## config.mk

```make
export PLATFORM = asap7
export DESIGN_NAME = capture_arbiter
export DESIGN_NICKNAME = d
export VERILOG_FILES = /design/src/rtl/capture_arbiter_pkg.sv /design/src/rtl/capture_arbiter_cap_reg.sv /design/src/rtl/capture_arbiter.sv
export SDC_FILE = /design/constraint.sdc
export NUM_CORES = 1
export LEC_CHECK = 0
export BUFFER_PORTS_ARGS = -buffer_cell BUFx2_ASAP7_75t_R
export CORE_AREA = 1 1 6.7 8.3
export CORNER = BC
export CTS_BUF_LIST = BUFx2_ASAP7_75t_R
export DETAILED_ROUTE_END_ITERATION = 16
export DIE_AREA = 0 0 7.7 9.3
export PLACE_DENSITY = 0.8
export SYNTH_ARGS = -nofsm -noshare
export SYNTH_HDL_FRONTEND = slang
export SYNTH_SLANG_ARGS = --single-unit
export TNS_END_PERCENT = 50
```

## constraint.sdc

```tcl
# times in ps, capacitances in fF
create_clock -name i_clk -period 160 [get_ports i_clk]
set_input_delay 24 -clock i_clk [delete_from_list [all_inputs] [get_ports i_clk]]
set_output_delay 24 -clock i_clk [all_outputs]
set_load 1 [all_outputs]
```

## src/rtl/capture_arbiter_pkg.sv

```systemverilog
// Shared types and default sizing for the capture arbiter.
// No logic; constants and the controller state encoding only.
// Imported by capture_arbiter and its testbench.
package capture_arbiter_pkg;

    typedef enum logic [1:0] {
        IDLE = 2'd0,
        LOAD = 2'd1,
        HOLD = 2'd2
    } state_t;

    localparam int NREQ_DEFAULT = 4;
    localparam int DW_DEFAULT   = 8;

endpackage

```

## src/rtl/capture_arbiter_cap_reg.sv

```systemverilog
// Shared capture register: loads d when enabled, clears to zero when disabled.
// Latency: one clock from d/en to q.
// No backpressure; the owner keeps en high and feeds q back to hold a value.
module cap_reg #(
    parameter int DW = 8
) (
    input  logic          clk,
    input  logic          rst_n,
    input  logic          en,
    input  logic [DW-1:0] d,
    output logic [DW-1:0] q
);

    // Load on enable, otherwise fall back to zero.
    always_ff @(posedge clk or negedge rst_n) begin
        if (!rst_n) begin
            q <= '0;
        end else if (en) begin
            q <= d;
        end else begin
            q <= '0;
        end
    end

endmodule

```

## src/rtl/capture_arbiter.sv

```systemverilog
// Round-robin arbiter that captures one requester's word into a shared register.
// Latency: request at edge N -> grant at N+1 -> valid word at N+2.
// The word and grant are held until i_ack; requests are ignored while busy.
module capture_arbiter
    import capture_arbiter_pkg::*;
#(
    parameter int NREQ = NREQ_DEFAULT,
    parameter int DW   = DW_DEFAULT
) (
    input  logic               i_clk,
    input  logic               i_rst_n,
    input  logic [NREQ-1:0]    i_req,
    input  logic [NREQ*DW-1:0] i_data,
    input  logic               i_ack,
    output logic [NREQ-1:0]    o_gnt,
    output logic [DW-1:0]      o_q,
    output logic               o_valid
);

    localparam int IW = (NREQ > 1) ? $clog2(NREQ) : 1;

    state_t          state;
    state_t          state_nxt;
    logic [IW-1:0]   ptr;
    logic [IW-1:0]   win;
    logic [IW-1:0]   pick;
    logic [IW-1:0]   ptr_nxt;
    logic [NREQ-1:0] hi_mask;
    logic [NREQ-1:0] hi_req;
    logic [NREQ-1:0] search;
    logic [NREQ-1:0] pick_onehot;
    logic            any_req;
    logic            cap_en;
    logic [DW-1:0]   cap_d;
    logic [DW-1:0]   win_dat;

    // Round-robin pick: lowest request at or above ptr, else lowest overall (wrap).
    always_comb begin
        any_req = |i_req;
        for (int k = 0; k < NREQ; k++) begin
            hi_mask[k] = (IW'(k) >= ptr);
        end
        hi_req = i_req & hi_mask;
        search = (|hi_req) ? hi_req : i_req;
        pick   = '0;
        for (int k = NREQ - 1; k >= 0; k--) begin
            if (search[k]) begin
                pick = IW'(k);
            end
        end
        for (int k = 0; k < NREQ; k++) begin
            pick_onehot[k] = (pick == IW'(k));
        end
        ptr_nxt = (win == IW'(NREQ - 1)) ? '0 : win + 1'b1;
    end

    // Data slice of the current winner.
    always_comb begin
        win_dat = '0;
        for (int k = 0; k < NREQ; k++) begin
            if (win == IW'(k)) begin
                win_dat = i_data[k*DW +: DW];
            end
        end
    end

    // State register.
    always_ff @(posedge i_clk or negedge i_rst_n) begin
        if (!i_rst_n) begin
            state <= IDLE;
        end else begin
            state <= state_nxt;
        end
    end

    // Next-state logic.
    always_comb begin
        state_nxt = state;
        case (state)
            IDLE:    if (any_req) state_nxt = LOAD;
            LOAD:    state_nxt = HOLD;
            HOLD:    if (i_ack) state_nxt = IDLE;
            default: state_nxt = IDLE;
        endcase
    end

    // Capture control: load in LOAD, recirculate in HOLD, clear otherwise.
    always_comb begin
        cap_en = (state == LOAD) || ((state == HOLD) && !i_ack);
        cap_d  = (state == LOAD) ? win_dat : o_q;
    end

    // Grant, winner and pointer bookkeeping.
    always_ff @(posedge i_clk or negedge i_rst_n) begin
        if (!i_rst_n) begin
            o_gnt <= '0;
            win   <= '0;
            ptr   <= '0;
        end else if ((state == IDLE) && any_req) begin
            o_gnt <= pick_onehot;
            win   <= pick;
        end else if ((state == HOLD) && i_ack) begin
            o_gnt <= '0;
            ptr   <= ptr_nxt;
        end
    end

    assign o_valid = (state == HOLD);

    cap_reg #(
        .DW (DW)
    ) u_cap_reg (
        .clk   (i_clk),
        .rst_n (i_rst_n),
        .en    (cap_en),
        .d     (cap_d),
        .q     (o_q)
    );

endmodule

```

=== Yosys cells after proc, flatten, opt, wreduce, memory -nomap -nowiden ===
Cells that the tools add are included.

* Word-level logic and storage cells: 52
* Bits of input ports: 39
* Output and inout port bits: 13
* Register bits: 18

* Bitwise gates (word level): 2
* Multiplexer cells: 17
* $add $sub $neg: 1
* Reduce and logical (&&, ||, !) cells: 13
* Eq/ne operators: 11
* Order comparisons: 3

{| class="wikitable"
|+ Operators with widths
! operator !! number
|-
| $mux 8 || 6
|-
| $mux 2 || 7
|-
| $mux 4 || 3
|-
| $eq 2x2->1 const B || 5
|-
| $reduce_or 4->1 || 2
|-
| $eq 2x1->1 const B || 3
|-
| $logic_not 2->1 || 3
|-
| $pmux 2 s3 || 1
|-
| $and 4x4->4 || 1
|-
| $ge 1x2->1 const A || 2
|-
| $ne 2x2->1 const B || 2
|-
| $reduce_and 2->1 || 2
|-
| $logic_and 1x1->1 || 3
|-
| $add 2x1->2 const B || 1
|-
| $ge 2x2->1 const A || 1
|-
| $ne 2x1->1 const B || 1
|-
| $reduce_bool 2->1 || 1
|-
| $logic_not 1->1 || 1
|-
| $logic_or 1x1->1 || 1
|-
| $not 1->1 || 1
|}

=== Depth between registers and ports, before layout ===
Gate-level depths: netlist of the first run.

* Depth after elaboration: 10
* Depth in mapped cells: 6

=== Cells and area by module ===
From an unflattened synthesis of the first run, not the netlist that was laid out.

* Cells, all modules: 135
* Area, all modules: 17.846 um^2

{| class="wikitable"
|+ By module, submodules not included
! module !! area each (um^2) !! times used !! cells each
|-
| capture_arbiter || 13.720 || 1 || 110
|-
| cap_reg || 4.126 || 1 || 25
|}

=== Worst setup path before layout of the first run ===
Ideal clock, no wire load.

* Path kind: register to register
* From: register win[0]
* To: register u_cap_reg.q[4]
* Setup time: 15.3 ps
* Cell stages (with the launch flop): 7
* Data arrival time: 150.7 ps
* Slack: -5.9 ps
* Clock period less this slack: 165.9 ps
* Data required time: 144.7 ps
* Path through: DFFASRHQNx1 > BUFx2 > BUFx2 > NAND2x1 > OA211x2 > OR3x1 > OAI21x1

* Cells in the longest elaborated chain, start to end: 7
* Elaborated cells between the ends (all ways): 10
* Those cells by class: eq/ne: 3; mux: 6; reduce/logical: 1

{| class="wikitable"
|+ Ends and longest elaborated chain
! what !! RTL line !! source
|-
| start, declared || capture_arbiter.sv:25 || <nowiki>logic [IW-1:0] win;</nowiki>
|-
| start signal, assigned || capture_arbiter.sv:101 || <nowiki>win <= pick;</nowiki>
|-
| $logic_not 2->1 || capture_arbiter.sv:61 || <nowiki>if (win == IW'(k)) begin</nowiki>
|-
| $mux 8 (3 in a row) || capture_arbiter.sv:61 ||
|-
| $mux 8 (*) || capture_arbiter.sv:61 ||
|-
| $mux 8 (*) || capture_arbiter.sv:90 || <nowiki>cap_d = (state == LOAD) ? win_dat : o_q;</nowiki>
|-
| $mux 8 (*) || capture_arbiter_cap_reg.sv:18 || <nowiki>end else if (en) begin</nowiki>
|-
| end signal, assigned || capture_arbiter_cap_reg.sv:17 || <nowiki>q <= '0;</nowiki>
|-
| end signal, assigned || capture_arbiter_cap_reg.sv:19 || <nowiki>q <= d;</nowiki>
|-
| end signal, assigned || capture_arbiter_cap_reg.sv:21 || <nowiki>q <= '0;</nowiki>
|-
| end, declared || capture_arbiter_cap_reg.sv:11 || <nowiki>output logic [DW-1:0] q</nowiki>
|}

Every way passes the cells marked *; elsewhere a longest branch is shown, timed or not. The select of a mux whose other input is x is not followed.
A chain may end at the register's enable or synchronous reset.

=== Final worst setup path of the first run ===
* From: register win[0]
* To: register u_cap_reg.q[5]

Same word-level chain as after synthesis.

==> metrics.txt, run 1 <==
# TYPE chip_impl_metric gauge
chip_impl_metric{name="dp_worst_setup_slack",unit="ps"} 3.76
chip_impl_metric{name="die_area",unit="um^2"} 71.6
chip_impl_metric{name="drt-vias-per-instance",unit=""} 5.37
chip_impl_metric{name="floorplan.initialDensity",unit="%"} 44.2
chip_impl_metric{name="timing.critical_path.arrival",unit="ps"} 176
chip_impl_metric{name="wl_per_cell",unit="um"} 1.33
chip_impl_info{name="critical_path.startpoint_type",value="flip-flop"} 1
chip_impl_metric{name="synth_seq_area_share",unit="%"} 38.8
chip_impl_metric{name="post-cts-setup-buffers",unit=""} 0
chip_impl_metric{name="cts_hold_repair.buffers",unit=""} 1
chip_impl_metric{name="final_core_utilization",unit="%"} 60.7
chip_impl_metric{name="firstDrtPassIters",unit=""} 4
chip_impl_metric{name="critical_path_required",unit="ps"} 181
chip_impl_metric{name="portion_of_total_power_attributed_to_combinational_logic",unit="%"} 60.1
chip_impl_metric{name="m3_length",unit="um"} 170
chip_impl_metric{name="syn2layout_area_growth",unit="%"} 37.3
chip_impl_metric{name="clock_power_share",unit="%"} 7.8
chip_impl_metric{name="globalplace.congestion",unit=""} 0.514
chip_impl_metric{name="timing_hold_violations_final",unit=""} 0
chip_impl_metric{name="drive_above_1_share",unit="%"} 42.8
chip_impl_info{name="first_element_of_the_critical_path",value="win[0]$_DFFE_PN0P_"} 1
chip_impl_metric{name="p_switching",unit="uW"} 431
chip_impl_info{name="cts.root.buffer_cell",value="BUFx2_ASAP7_75t_R"} 1
chip_impl_metric{name="maxClockFrequency",unit="MHz"} 6450
chip_impl_metric{name="drtAntennaViolNets",unit=""} 0
chip_impl_metric{name="via_count_of_the_first_global_routing_pass",unit=""} 1390
chip_impl_metric{name="hpwl",unit="um"} 299
chip_impl_metric{name="setup_ws",unit="ps"} 5.02
chip_impl_metric{name="final_min_period_over_clock_period",unit="%"} 96.9
chip_impl_metric{name="worst_case_clock_buffer_depth",unit=""} 2
chip_impl_metric{name="drv.max_cap_violation_count",unit=""} 0
chip_impl_metric{name="postSynthRegisterBits",unit=""} 18
chip_impl_metric{name="post_dp_cell_area",unit="um^2"} 23.8
chip_impl_metric{name="routed-via-count",unit=""} 1433
chip_impl_metric{name="synth.distinct_cells",unit=""} 20
chip_impl_metric{name="grt_max_degree",unit=""} 36
chip_impl_metric{name="cellLeakagePower",unit="uW"} 0.0113
chip_impl_metric{name="vdd.ir_drop.worst",unit="uV"} 15600
chip_impl_metric{name="detail_route.wirelength",unit="um"} 355
chip_impl_metric{name="mappedNetlistArea",unit="um^2"} 17.6
chip_impl_metric{name="cts-resized-gates",unit=""} 0
chip_impl_metric{name="power.density",unit="nW/um^2"} 44100
chip_impl_metric{name="clk-insertion-delay-late",unit="ps"} 34
chip_impl_metric{name="final-setup-viol-count",unit=""} 0
chip_impl_metric{name="finClkSkew",unit="ps"} 2.90
chip_impl_metric{name="finalNetCount",unit=""} 255
chip_impl_info{name="worst-setup-path-type",value="flip-flop to flip-flop"} 1
chip_impl_metric{name="cts.reportedPaths.clkPinSlew",unit="ps"} 24
chip_impl_metric{name="number_of_buffers_added_on_ports",unit=""} 51
chip_impl_metric{name="fin_tns_setup",unit="ps"} 0
chip_impl_metric{name="detail_route.iter0.violations",unit=""} 15
chip_impl_info{name="worst_hold_path_type",value="primary input to async pin"} 1
chip_impl_metric{name="timing.slew.headroom",unit="%"} 77.6
chip_impl_metric{name="synthesis.yosys.warnings",unit=""} 1
chip_impl_metric{name="die_h",unit="um"} 9.30
chip_impl_metric{name="layout.filler_cells",unit=""} 226
chip_impl_info{name="tritoncts_clock_tree",value="done"} 1
chip_impl_metric{name="number_of_clock_sinks",unit=""} 18
chip_impl_metric{name="htreeDepth",unit=""} 1
chip_impl_metric{name="core_area",unit="um^2"} 39.8
chip_impl_metric{name="sequentialPowerShare",unit="%"} 32.1
chip_impl_metric{name="worstMarginPinSlew",unit="ps"} 71.5
chip_impl_metric{name="cellInternalPower",unit="uW"} 632
chip_impl_metric{name="number_of_antenna_repair_diodes",unit=""} 0
chip_impl_info{name="status",value="completed"} 1
chip_impl_metric{name="min_period",unit="ps"} 155
chip_impl_metric{name="first_pass_grt_wire_length",unit="um"} 591
chip_impl_metric{name="power_switching_share",unit="%"} 40.6
chip_impl_metric{name="m4_wirelength",unit="um"} 63
chip_impl_info{name="critical_path.endpoint_type",value="flip-flop"} 1
chip_impl_info{name="beginning_of_the_worst_register_to_register_path",value="win[0]$_DFFE_PN0P_"} 1
chip_impl_metric{name="row_count",unit=""} 26
chip_impl_metric{name="post-route-drc-count",unit=""} 0
chip_impl_metric{name="slew_violations",unit=""} 0
chip_impl_metric{name="numCtsBuffers",unit=""} 3
chip_impl_metric{name="rrSetupSlack",unit="ps"} 5
chip_impl_info{name="setup_repair_after_global_routing_missed_its_margin",value="false"} 1
chip_impl_metric{name="grt_overflow_total",unit=""} 0
chip_impl_metric{name="wirelength_m2",unit="um"} 111
chip_impl_metric{name="die-width",unit="um"} 7.70
chip_impl_metric{name="io_pins",unit=""} 52
chip_impl_metric{name="post-route-cell-area",unit="um^2"} 24.1
chip_impl_metric{name="crit_fanout",unit=""} 35
chip_impl_metric{name="syn_inst",unit=""} 141
chip_impl_metric{name="groute.usage.overall",unit="%"} 6.42
chip_impl_metric{name="syn-mean-instance-area",unit="um^2"} 0.125
==> synthesized netlist by cell type <==
library cell / number / area, um^2
NOR2x1_ASAP7_75t_R: 2 / 0.175
AO32x1_ASAP7_75t_R: 2 / 0.233
XOR2x2_ASAP7_75t_R: 1 / 0.160
NAND2x1_ASAP7_75t_R: 22 / 1.92
INVx1_ASAP7_75t_R: 35 / 1.53
BUFx2_ASAP7_75t_R: 6 / 0.437
AO31x2_ASAP7_75t_R: 2 / 0.467
OAI22x1_ASAP7_75t_R: 1 / 0.146
OAI21x1_ASAP7_75t_R: 9 / 1.05
OR3x1_ASAP7_75t_R: 10 / 0.875
OA211x2_ASAP7_75t_R: 20 / 2.33
NAND3x2_ASAP7_75t_R: 1 / 0.292
OR4x2_ASAP7_75t_R: 1 / 0.117
INVx5_ASAP7_75t_R: 1 / 0.102
AND3x1_ASAP7_75t_R: 2 / 0.175
OA22x2_ASAP7_75t_R: 1 / 0.146
OA21x2_ASAP7_75t_R: 2 / 0.204
DFFASRHQNx1_ASAP7_75t_R: 18 / 6.82
TIEHIx1_ASAP7_75t_R: 1 / 0.0437
AO21x1_ASAP7_75t_R: 4 / 0.350
==> power groups by stage <==
stage | Sequential, uW | Clock [uW] | Combinational (uW)
after global routing | 347 | 88.4 | 673
after floorplan | 349 | 0 | 491
after detailed placement | 348 | 0 | 645
final | 342 | 83.0 | 639
after CTS | 342 | 83.9 | 646
after global placement | 347 | 0 | 639
==> cells in the final DEF (no fill, tap or decap) <==
cell type and instances:
AND3x1_ASAP7_75t_R 2, AO21x1_ASAP7_75t_R 4, AO31x2_ASAP7_75t_R 2, AO32x1_ASAP7_75t_R 2, BUFx2_ASAP7_75t_R 55, BUFx3_ASAP7_75t_R 6
BUFx6f_ASAP7_75t_R 1, DFFASRHQNx1_ASAP7_75t_R 18, INVx1_ASAP7_75t_R 35, INVx2_ASAP7_75t_R 1, INVx5_ASAP7_75t_R 1, NAND2x1_ASAP7_75t_R 22
NAND3x2_ASAP7_75t_R 1, NOR2x1_ASAP7_75t_R 2, OA211x2_ASAP7_75t_R 20, OA21x2_ASAP7_75t_R 2, OA22x2_ASAP7_75t_R 1, OAI21x1_ASAP7_75t_R 9
OAI22x1_ASAP7_75t_R 1, OR3x1_ASAP7_75t_R 10, OR4x2_ASAP7_75t_R 1, TIEHIx1_ASAP7_75t_R 18, XOR2x2_ASAP7_75t_R 1
==> layout make-up <==
class / instances / area [um^2] / area share (%)
multi-input cells: 80 / 8.65 / 35.8
repair buffers: 59 / 4.46 / 18.5
tie cells: 18 / 0.787 / 3.26
flip-flops and latches: 18 / 6.82 / 28.3
inverters: 36 / 1.63 / 6.76
well taps: 52 / 1.52 / 6.28
clock inverters: 1 / 0.0583 / 0.242
clock buffers: 3 / 0.219 / 0.906
==> per-layer routing <==
layer / up-vias / share of wire (%) / GRT usage, %
M1: 592 / - / -
M2: 735 / 31 / 11.6
M3: 92 / 48 / 12.3
M4: 14 / 18 / 5.63
M5: 0 / 2.5 / 2.02
M6: 0 / 0 / 0
M7: - / 0 / 0
==> registers in the layout, indices dropped and copies added, names as in the netlist <==
register and cells:
win 2, state 2, o_gnt 4, u_cap_reg.q 8, ptr 2
==> logic make-up (layout without fill, tap and decap cells) <==
group / after synthesis / after routing / synth area share (%)
simple gates: 38 / 38 / 20.2
flops: 18 / 18 / 38.8
other cells: 1 / 18 / 0.249
xor+xnor: 1 / 1 / 0.912
buf+inv: 42 / 99 / 11.8
compound gates: 41 / 41 / 28.0
==> worst paths after layout <==
kind / end / depth (start not counted)
max: u_cap_reg.q[5]$_DFFE_PN0P_ / 5
min: o_gnt[0]$_DFFE_PN0P_ / 2
max reg2reg: u_cap_reg.q[5]$_DFFE_PN0P_ / 5
min reg2reg: u_cap_reg.q[1]$_DFFE_PN0P_ / 1
max in group asynchronous: u_cap_reg.q[0]$_DFFE_PN0P_ / 2
min in group i_clk: o_gnt[0]$_DFFE_PN0P_ / 4
==> worst max-delay path, cell delays in order (launching register included) <==
cell,delay [ps]
DFFASRHQNx1_ASAP7_75t_R,46
BUFx6f_ASAP7_75t_R,23
NAND2x1_ASAP7_75t_R,8
OA211x2_ASAP7_75t_R,26
OR3x1_ASAP7_75t_R,23
OAI21x1_ASAP7_75t_R,6
==> metrics by stage <==
step	total power, uW	cells	hold WS [ps]
CTS	1070	267	5.22
finish	1060	267	4.38
global placement	986	262	32.2
floorplan	839	158	7.10
detailed placement	993	262	32.5
global route	1110	267	4.96
(Power assumes the default switching activity.)
==> run 2: changes to the inputs <==
--- a/config.mk
+++ b/config.mk
@@ -6,12 +6,12 @@
 export NUM_CORES = 1
 export LEC_CHECK = 0
 export BUFFER_PORTS_ARGS = -buffer_cell BUFx2_ASAP7_75t_R
-export CORE_AREA = 1 1 6.7 8.3
+export CORE_AREA = 1 1 6.6 8.2
 export CORNER = BC
 export CTS_BUF_LIST = BUFx2_ASAP7_75t_R
 export DETAILED_ROUTE_END_ITERATION = 16
-export DIE_AREA = 0 0 7.7 9.3
-export PLACE_DENSITY = 0.8
+export DIE_AREA = 0 0 7.6 9.2
+export PLACE_DENSITY = 0.82
 export SYNTH_ARGS = -nofsm -noshare
 export SYNTH_HDL_FRONTEND = slang
 export SYNTH_SLANG_ARGS = --single-unit
==> metrics.txt, run 2 (synthesis results as in run 1) <==
# TYPE chip_impl_metric gauge
chip_impl_metric{name="row_count",unit=""} 26
chip_impl_metric{name="largest_reg_flops",unit=""} 8
chip_impl_info{name="largest_registers",value="u_cap_reg.q: 8 flops, o_gnt: 4 flops"} 1
chip_impl_metric{name="globalplace.congestion",unit=""} 0.530
chip_impl_metric{name="finalPower",unit="uW"} 1070
chip_impl_metric{name="core_area",unit="um^2"} 39.0
chip_impl_info{name="worstReg2RegEnd",value="u_cap_reg.q[5]$_DFFE_PN0P_"} 1
chip_impl_info{name="worst_hold_path_type",value="primary input to async pin"} 1
chip_impl_info{name="critical_path.endpoint_type",value="flip-flop"} 1
chip_impl_metric{name="final-setup-viol-count",unit=""} 0
chip_impl_metric{name="worst_case_clock_buffer_depth",unit=""} 2
chip_impl_info{name="cts.root.buffer_cell",value="BUFx2_ASAP7_75t_R"} 1
chip_impl_info{name="topRoutingLayerUsed",value="M5"} 1
chip_impl_metric{name="rrSetupSlack",unit="ps"} 4
chip_impl_metric{name="routed-via-count",unit=""} 1444
chip_impl_metric{name="finClkSkew",unit="ps"} 2.29
chip_impl_metric{name="slew_violations",unit=""} 0
chip_impl_metric{name="critical_path_required",unit="ps"} 181
chip_impl_metric{name="cellLeakagePower",unit="uW"} 0.0113
chip_impl_metric{name="via_count_of_the_first_global_routing_pass",unit=""} 1372
chip_impl_info{name="tritoncts_clock_tree",value="done"} 1
chip_impl_metric{name="number_of_antenna_repair_diodes",unit=""} 0
chip_impl_metric{name="m4_wirelength",unit="um"} 61
chip_impl_metric{name="timing.critical_path.arrival",unit="ps"} 176
chip_impl_info{name="mostFrequentLayoutCell",value="BUFx2_ASAP7_75t_R"} 1
chip_impl_info{name="worst-setup-path-type",value="flip-flop to flip-flop"} 1
chip_impl_metric{name="worstMarginPinSlew",unit="ps"} 71.8
chip_impl_metric{name="drv.max_cap_violation_count",unit=""} 0
chip_impl_metric{name="die-width",unit="um"} 7.60
chip_impl_metric{name="clk-insertion-delay-late",unit="ps"} 33
chip_impl_metric{name="numCtsBuffers",unit=""} 3
chip_impl_metric{name="htreeDepth",unit=""} 1
chip_impl_metric{name="finalNetCount",unit=""} 255
chip_impl_metric{name="timing_hold_violations_final",unit=""} 0
chip_impl_metric{name="fin_tns_setup",unit="ps"} 0
chip_impl_info{name="setup_repair_after_global_routing_missed_its_margin",value="false"} 1
chip_impl_metric{name="floorplan.initialDensity",unit="%"} 45.0
chip_impl_metric{name="wirelength_m2",unit="um"} 112
chip_impl_info{name="most_flop_heavy_register",value="u_cap_reg.q"} 1
chip_impl_metric{name="grt_overflow_total",unit=""} 0
chip_impl_metric{name="crit_fanout",unit=""} 35
chip_impl_metric{name="vdd.ir_drop.worst",unit="uV"} 18400
chip_impl_metric{name="first_pass_grt_wire_length",unit="um"} 600
chip_impl_metric{name="detail_route.iter0.violations",unit=""} 23
chip_impl_metric{name="detail_route.wirelength",unit="um"} 363
chip_impl_metric{name="number_of_clock_sinks",unit=""} 18
chip_impl_metric{name="m3_length",unit="um"} 181
chip_impl_metric{name="timing.slew.headroom",unit="%"} 77.6
chip_impl_metric{name="die_h",unit="um"} 9.20
chip_impl_metric{name="maxClockFrequency",unit="MHz"} 6420
chip_impl_metric{name="drtAntennaViolNets",unit=""} 0
chip_impl_metric{name="hpwl",unit="um"} 303
chip_impl_metric{name="cts.reportedPaths.clkPinSlew",unit="ps"} 24
chip_impl_metric{name="power.density",unit="nW/um^2"} 44200
chip_impl_metric{name="wl_per_cell",unit="um"} 1.36
chip_impl_metric{name="final_min_period_over_clock_period",unit="%"} 97.3
chip_impl_info{name="status",value="completed"} 1
chip_impl_info{name="beginning_of_the_worst_register_to_register_path",value="win[0]$_DFFE_PN0P_"} 1
chip_impl_info{name="final_cell_mix",value="BUFx2_ASAP7_75t_R (55), INVx1_ASAP7_75t_R (35), NAND2x1_ASAP7_75t_R (22)"} 1
chip_impl_metric{name="die_area",unit="um^2"} 69.9
chip_impl_metric{name="drt-vias-per-instance",unit=""} 5.41
chip_impl_metric{name="worst_r2r_path_depth",unit=""} 5
chip_impl_metric{name="groute.usage.overall",unit="%"} 6.58
chip_impl_metric{name="post-cts-setup-buffers",unit=""} 0
chip_impl_metric{name="io_pins",unit=""} 52
chip_impl_metric{name="firstDrtPassIters",unit=""} 2
chip_impl_metric{name="grt_max_degree",unit=""} 36
chip_impl_metric{name="min_period",unit="ps"} 156
chip_impl_metric{name="post-route-drc-count",unit=""} 0
chip_impl_metric{name="number_of_buffers_added_on_ports",unit=""} 51
chip_impl_metric{name="cts-resized-gates",unit=""} 0
chip_impl_metric{name="syn2layout_area_growth",unit="%"} 37.3
chip_impl_metric{name="drive_above_1_share",unit="%"} 42.8
chip_impl_info{name="critical_path.startpoint_type",value="flip-flop"} 1
[run 2: worst max-delay path by stage]
stage | to | from | cells past startpoint
2_1_floorplan | u_cap_reg.q[4]$_DFFE_PN0P_ | win[0]$_DFFE_PN0P_ | 6
3_3_place_gp | o_gnt[2]$_DFFE_PN0P_ | i_req[1] | 6
3_5_place_dp | o_gnt[2]$_DFFE_PN0P_ | i_req[1] | 6
4_1_cts | o_gnt[2]$_DFFE_PN0P_ | state[1]$_DFFE_PN0P_ | 4
5_1_grt | o_gnt[2]$_DFFE_PN0P_ | state[1]$_DFFE_PN0P_ | 4
6_report | u_cap_reg.q[5]$_DFFE_PN0P_ | win[0]$_DFFE_PN0P_ | 5
[run 2: cell type report]
class                           count  area, um^2
Clock inverter                      1      0.0583
Sequential cell                    18        6.82
Clock buffer                        3       0.219
Tap cell                           52        1.52
Fill cell                         232        14.9
Tie cell                           18       0.787
Timing Repair Buffer               59        4.46
Inverter                           36        1.63
Multi-Input combinational cell     80        8.65
[run 2: routing by layer]
layer	vias to the layer above	track usage, %
M4	15	5.71
M2	752	11.8
M5	0	1.69
M7	-	0
M1	592	-
M3	85	13.1
M6	0	0
[run 2: timing repair]
item	4_1_cts	5_1_grt
hold endpoints to repair	18	0
hold buffers	1	0
endpoints found under the setup margin	0	0
[run 2: report_power, final]
group          internal [uW]  total (uW)  switching (uW)
Clock                   27.6        83.0            55.4
Combinational            331         643             312
Sequential               274         341            67.2
[run 2: metrics by stage]
stage          utilization, %  worst slack (ps)  hold slack, ps  std cells  area (um^2)
6_report                 61.8              4.32            5.24        267         24.1
5_1_grt                  61.8             0.847            4.73        267         24.1
4_1_cts                  61.8              6.30            5.81        267         24.1
3_5_place_dp             60.9              4.85            32.3        262         23.8
3_3_place_gp             60.9              6.23            31.6        262         23.8
2_1_floorplan               -            0.0630            7.10        158         18.3
[run 2: worst max-delay path: stages, from the launching register on]
cell	delay [ps]
DFFASRHQNx1_ASAP7_75t_R	45
BUFx6f_ASAP7_75t_R	23
NAND2x1_ASAP7_75t_R	8
OA211x2_ASAP7_75t_R	26
OR3x1_ASAP7_75t_R	23
OAI21x1_ASAP7_75t_R	7
==> run 3: changes to the inputs <==
--- a/config.mk
+++ b/config.mk
@@ -6,12 +6,12 @@
 export NUM_CORES = 1
 export LEC_CHECK = 0
 export BUFFER_PORTS_ARGS = -buffer_cell BUFx2_ASAP7_75t_R
-export CORE_AREA = 1 1 6.6 8.2
+export CORE_AREA = 1 1 6.4 7.9
 export CORNER = BC
 export CTS_BUF_LIST = BUFx2_ASAP7_75t_R
 export DETAILED_ROUTE_END_ITERATION = 16
-export DIE_AREA = 0 0 7.6 9.2
-export PLACE_DENSITY = 0.82
+export DIE_AREA = 0 0 7.4 8.9
+export PLACE_DENSITY = 0.84
 export SYNTH_ARGS = -nofsm -noshare
 export SYNTH_HDL_FRONTEND = slang
 export SYNTH_SLANG_ARGS = --single-unit
==> constraint.sdc (replaced) <==
# times in ps, capacitances in fF
create_clock -name i_clk -period 170 [get_ports i_clk]
set_input_delay 25.5 -clock i_clk [delete_from_list [all_inputs] [get_ports i_clk]]
set_output_delay 25.5 -clock i_clk [all_outputs]
set_load 1 [all_outputs]
==> metrics.txt, run 3 (synthesis results as in run 1) <==
# TYPE chip_impl_metric gauge
chip_impl_metric{name="layout.cells.non_filler",unit=""} 263
chip_impl_metric{name="worstMarginPinSlew",unit="ps"} 71.6
chip_impl_info{name="final_cell_mix",value="BUFx2_ASAP7_75t_R (55), INVx1_ASAP7_75t_R (35), NAND2x1_ASAP7_75t_R (22)"} 1
chip_impl_info{name="worst_hold_path_type",value="primary input to async pin"} 1
chip_impl_metric{name="post_dp_cell_area",unit="um^2"} 23.6
chip_impl_metric{name="die-width",unit="um"} 7.40
chip_impl_metric{name="min_period",unit="ps"} 157
chip_impl_metric{name="grt_max_degree",unit=""} 36
chip_impl_info{name="status",value="completed"} 1
chip_impl_info{name="worst-setup-path-type",value="flip-flop to flip-flop"} 1
chip_impl_metric{name="dp.cells",unit=""} 258
chip_impl_info{name="crit_end",value="u_cap_reg.q[4]$_DFFE_PN0P_"} 1
chip_impl_metric{name="maxClockFrequency",unit="MHz"} 6370
chip_impl_metric{name="drive_above_1_share",unit="%"} 42.3
chip_impl_metric{name="clk-insertion-delay-late",unit="ps"} 34
chip_impl_metric{name="floorplan.initialDensity",unit="%"} 48.7
chip_impl_metric{name="rrSetupSlack",unit="ps"} 13
chip_impl_metric{name="finClkSkew",unit="ps"} 3.21
chip_impl_metric{name="worst_case_clock_buffer_depth",unit=""} 2
chip_impl_metric{name="final_min_period_over_clock_period",unit="%"} 92.3
chip_impl_metric{name="post-route-cell-area",unit="um^2"} 23.9
chip_impl_metric{name="cts-resized-gates",unit=""} 0
chip_impl_metric{name="detail_route.iter0.violations",unit=""} 30
chip_impl_metric{name="worst_r2r_path_depth",unit=""} 5
chip_impl_info{name="largest_registers",value="u_cap_reg.q: 8 flops, o_gnt: 4 flops"} 1
chip_impl_info{name="setup_repair_after_global_routing_missed_its_margin",value="false"} 1
chip_impl_metric{name="m4_usage",unit="%"} 5.06
chip_impl_info{name="gr-max-usage-layer",value="M3"} 1
chip_impl_metric{name="clock_power_share",unit="%"} 7.6
chip_impl_info{name="tritoncts_clock_tree",value="done"} 1
chip_impl_metric{name="number_of_buffers_added_on_ports",unit=""} 51
chip_impl_info{name="first_element_of_the_critical_path",value="win[0]$_DFFE_PN0P_"} 1
chip_impl_info{name="beginning_of_the_worst_register_to_register_path",value="win[0]$_DFFE_PN0P_"} 1
chip_impl_metric{name="syn2layout_area_growth",unit="%"} 36.0
chip_impl_metric{name="power_switching_share",unit="%"} 40.8
chip_impl_info{name="critical_path.startpoint_type",value="flip-flop"} 1
chip_impl_info{name="critical-path-slowest-cell",value="DFFASRHQNx1_ASAP7_75t_R"} 1
chip_impl_metric{name="critical_path_required",unit="ps"} 190
chip_impl_metric{name="m3_usage",unit="%"} 14.5
chip_impl_info{name="crit_path_cell_trace",value="BUFx6f -> NAND2x1 -> OA211x2 -> OR3x1 -> OAI21x1"} 1
chip_impl_metric{name="p_switching",unit="uW"} 409
chip_impl_metric{name="timing.slew.headroom",unit="%"} 77.6
chip_impl_metric{name="cp_slowest_stage_delay",unit="ps"} 46
chip_impl_metric{name="cellLeakagePower",unit="uW"} 0.0112
chip_impl_metric{name="layout.filler_cells",unit=""} 205
chip_impl_metric{name="globalplace.congestion",unit=""} 0.533
chip_impl_metric{name="drv.max_cap_violation_count",unit=""} 0
chip_impl_metric{name="cellInternalPower",unit="uW"} 594
chip_impl_metric{name="fin_tns_setup",unit="ps"} 0
chip_impl_metric{name="grt_overflow_total",unit=""} 0
chip_impl_metric{name="groute.usage.overall",unit="%"} 7.19
chip_impl_metric{name="row_count",unit=""} 25
chip_impl_metric{name="power.density",unit="nW/um^2"} 42000
chip_impl_metric{name="die_area",unit="um^2"} 65.9
chip_impl_info{name="worstReg2RegEnd",value="u_cap_reg.q[4]$_DFFE_PN0P_"} 1
chip_impl_metric{name="firstDrtPassIters",unit=""} 2
chip_impl_metric{name="die_h",unit="um"} 8.90
chip_impl_metric{name="portion_of_total_power_attributed_to_combinational_logic",unit="%"} 60.2
chip_impl_metric{name="drtAntennaViolNets",unit=""} 0
chip_impl_metric{name="timing_hold_violations_final",unit=""} 0
chip_impl_metric{name="number_of_antenna_repair_diodes",unit=""} 0
chip_impl_metric{name="crit_fanout",unit=""} 35
chip_impl_metric{name="finalNetCount",unit=""} 253
chip_impl_info{name="most_flop_heavy_register",value="u_cap_reg.q"} 1
chip_impl_metric{name="wl_per_cell",unit="um"} 1.37
chip_impl_info{name="cts.root.buffer_cell",value="BUFx2_ASAP7_75t_R"} 1
chip_impl_metric{name="vdd.ir_drop.worst",unit="uV"} 13100
chip_impl_metric{name="number_of_clock_sinks",unit=""} 18
chip_impl_info{name="critical_path.endpoint_type",value="flip-flop"} 1
chip_impl_metric{name="sequentialPowerShare",unit="%"} 32.1
chip_impl_metric{name="grtUsagem2",unit="%"} 12.7
chip_impl_metric{name="final-setup-viol-count",unit=""} 0
chip_impl_metric{name="cts.reportedPaths.clkPinSlew",unit="ps"} 24
chip_impl_metric{name="detail_route.wirelength",unit="um"} 360
chip_impl_metric{name="slew_violations",unit=""} 0
chip_impl_info{name="mostFrequentLayoutCell",value="BUFx2_ASAP7_75t_R"} 1
chip_impl_metric{name="numCtsBuffers",unit=""} 3
chip_impl_metric{name="drt-vias-per-instance",unit=""} 5.55
chip_impl_metric{name="critical_path_stages",unit=""} 5
chip_impl_metric{name="post-route-drc-count",unit=""} 0
chip_impl_metric{name="timing.critical_path.arrival",unit="ps"} 177
chip_impl_metric{name="via_count_of_the_first_global_routing_pass",unit=""} 1413
chip_impl_metric{name="hold-worst-slack",unit="ps"} 5.11
chip_impl_metric{name="htreeDepth",unit=""} 1
chip_impl_metric{name="io_pins",unit=""} 52
chip_impl_metric{name="largest_reg_flops",unit=""} 8
chip_impl_metric{name="hpwl",unit="um"} 304
chip_impl_metric{name="first_pass_grt_wire_length",unit="um"} 605
chip_impl_metric{name="core_area",unit="um^2"} 36.1
chip_impl_info{name="path_delay_family",value="flip-flops"} 1
chip_impl_metric{name="routed-via-count",unit=""} 1459
chip_impl_metric{name="crit_buf_inv",unit=""} 1
run 3: changes by cell type in the layout (fill, tap and decap cells not counted):
cell / delta
BUFx3_ASAP7_75t_R: -2
run 3: repair_timing:
item                      4_1_cts  5_1_grt
hold buffers                    1        0
setup buffers                   0        0
hold endpoints to repair       18        0
run 3: how the worst min path moves through the flow:
stage	from	end	slack, ps
global placement	i_rst_n	ptr[1]$_DFFE_PN0P_	33
finish	i_rst_n	ptr[0]$_DFFE_PN0P_	5
floorplan	i_rst_n	o_gnt[0]$_DFFE_PN0P_	9
detailed placement	i_rst_n	ptr[1]$_DFFE_PN0P_	34
CTS	i_rst_n	ptr[1]$_DFFE_PN0P_	8
global route	i_rst_n	ptr[1]$_DFFE_PN0P_	7
run 3: metrics by stage:
stage	setup slack, ps	util [%]	power (uW)
3_5_place_dp	6.45	65.3	935
5_1_grt	8.17	66.3	1040
2_1_floorplan	4.08	-	788
4_1_cts	14.8	66.3	1010
3_3_place_gp	10.2	65.3	926
6_report	13.0	66.3	1000
run 3: per-layer routing:
| layer | share of wire [%] | wire, um |
|---|---|---|
| M7 | 0 | 0 |
| M6 | 0 | 0 |
| M5 | 4.2 | 15 |
| M4 | 16 | 57 |
| M3 | 48 | 173 |
| M2 | 32 | 114 |
run 3: power by group through the flow:
stage | combinational, uW | sequential, uW | clock, uW
after floorplan | 460 | 328 | 0
after global placement | 600 | 327 | 0
after detailed placement | 608 | 327 | 0
after CTS | 609 | 322 | 76.9
after global routing | 637 | 327 | 79.8
final | 604 | 322 | 76.4
run 3: cell type report:
type	count	area (um^2)	area share [%]
Multi-Input combinational cell	80	8.65	36.2
Sequential cell	18	6.82	28.5
Timing Repair Buffer	57	4.29	17.9
Inverter	36	1.63	6.83
Tap cell	50	1.46	6.10
Tie cell	18	0.787	3.29
Clock buffer	3	0.219	0.915
Clock inverter	1	0.0583	0.244
run 3: worst register-to-register path, stage by stage (launching register included):
cell                     delay (ps)
DFFASRHQNx1_ASAP7_75t_R          46
BUFx6f_ASAP7_75t_R               23
NAND2x1_ASAP7_75t_R              19
OA211x2_ASAP7_75t_R              26
OR3x1_ASAP7_75t_R                23
OAI21x1_ASAP7_75t_R               7
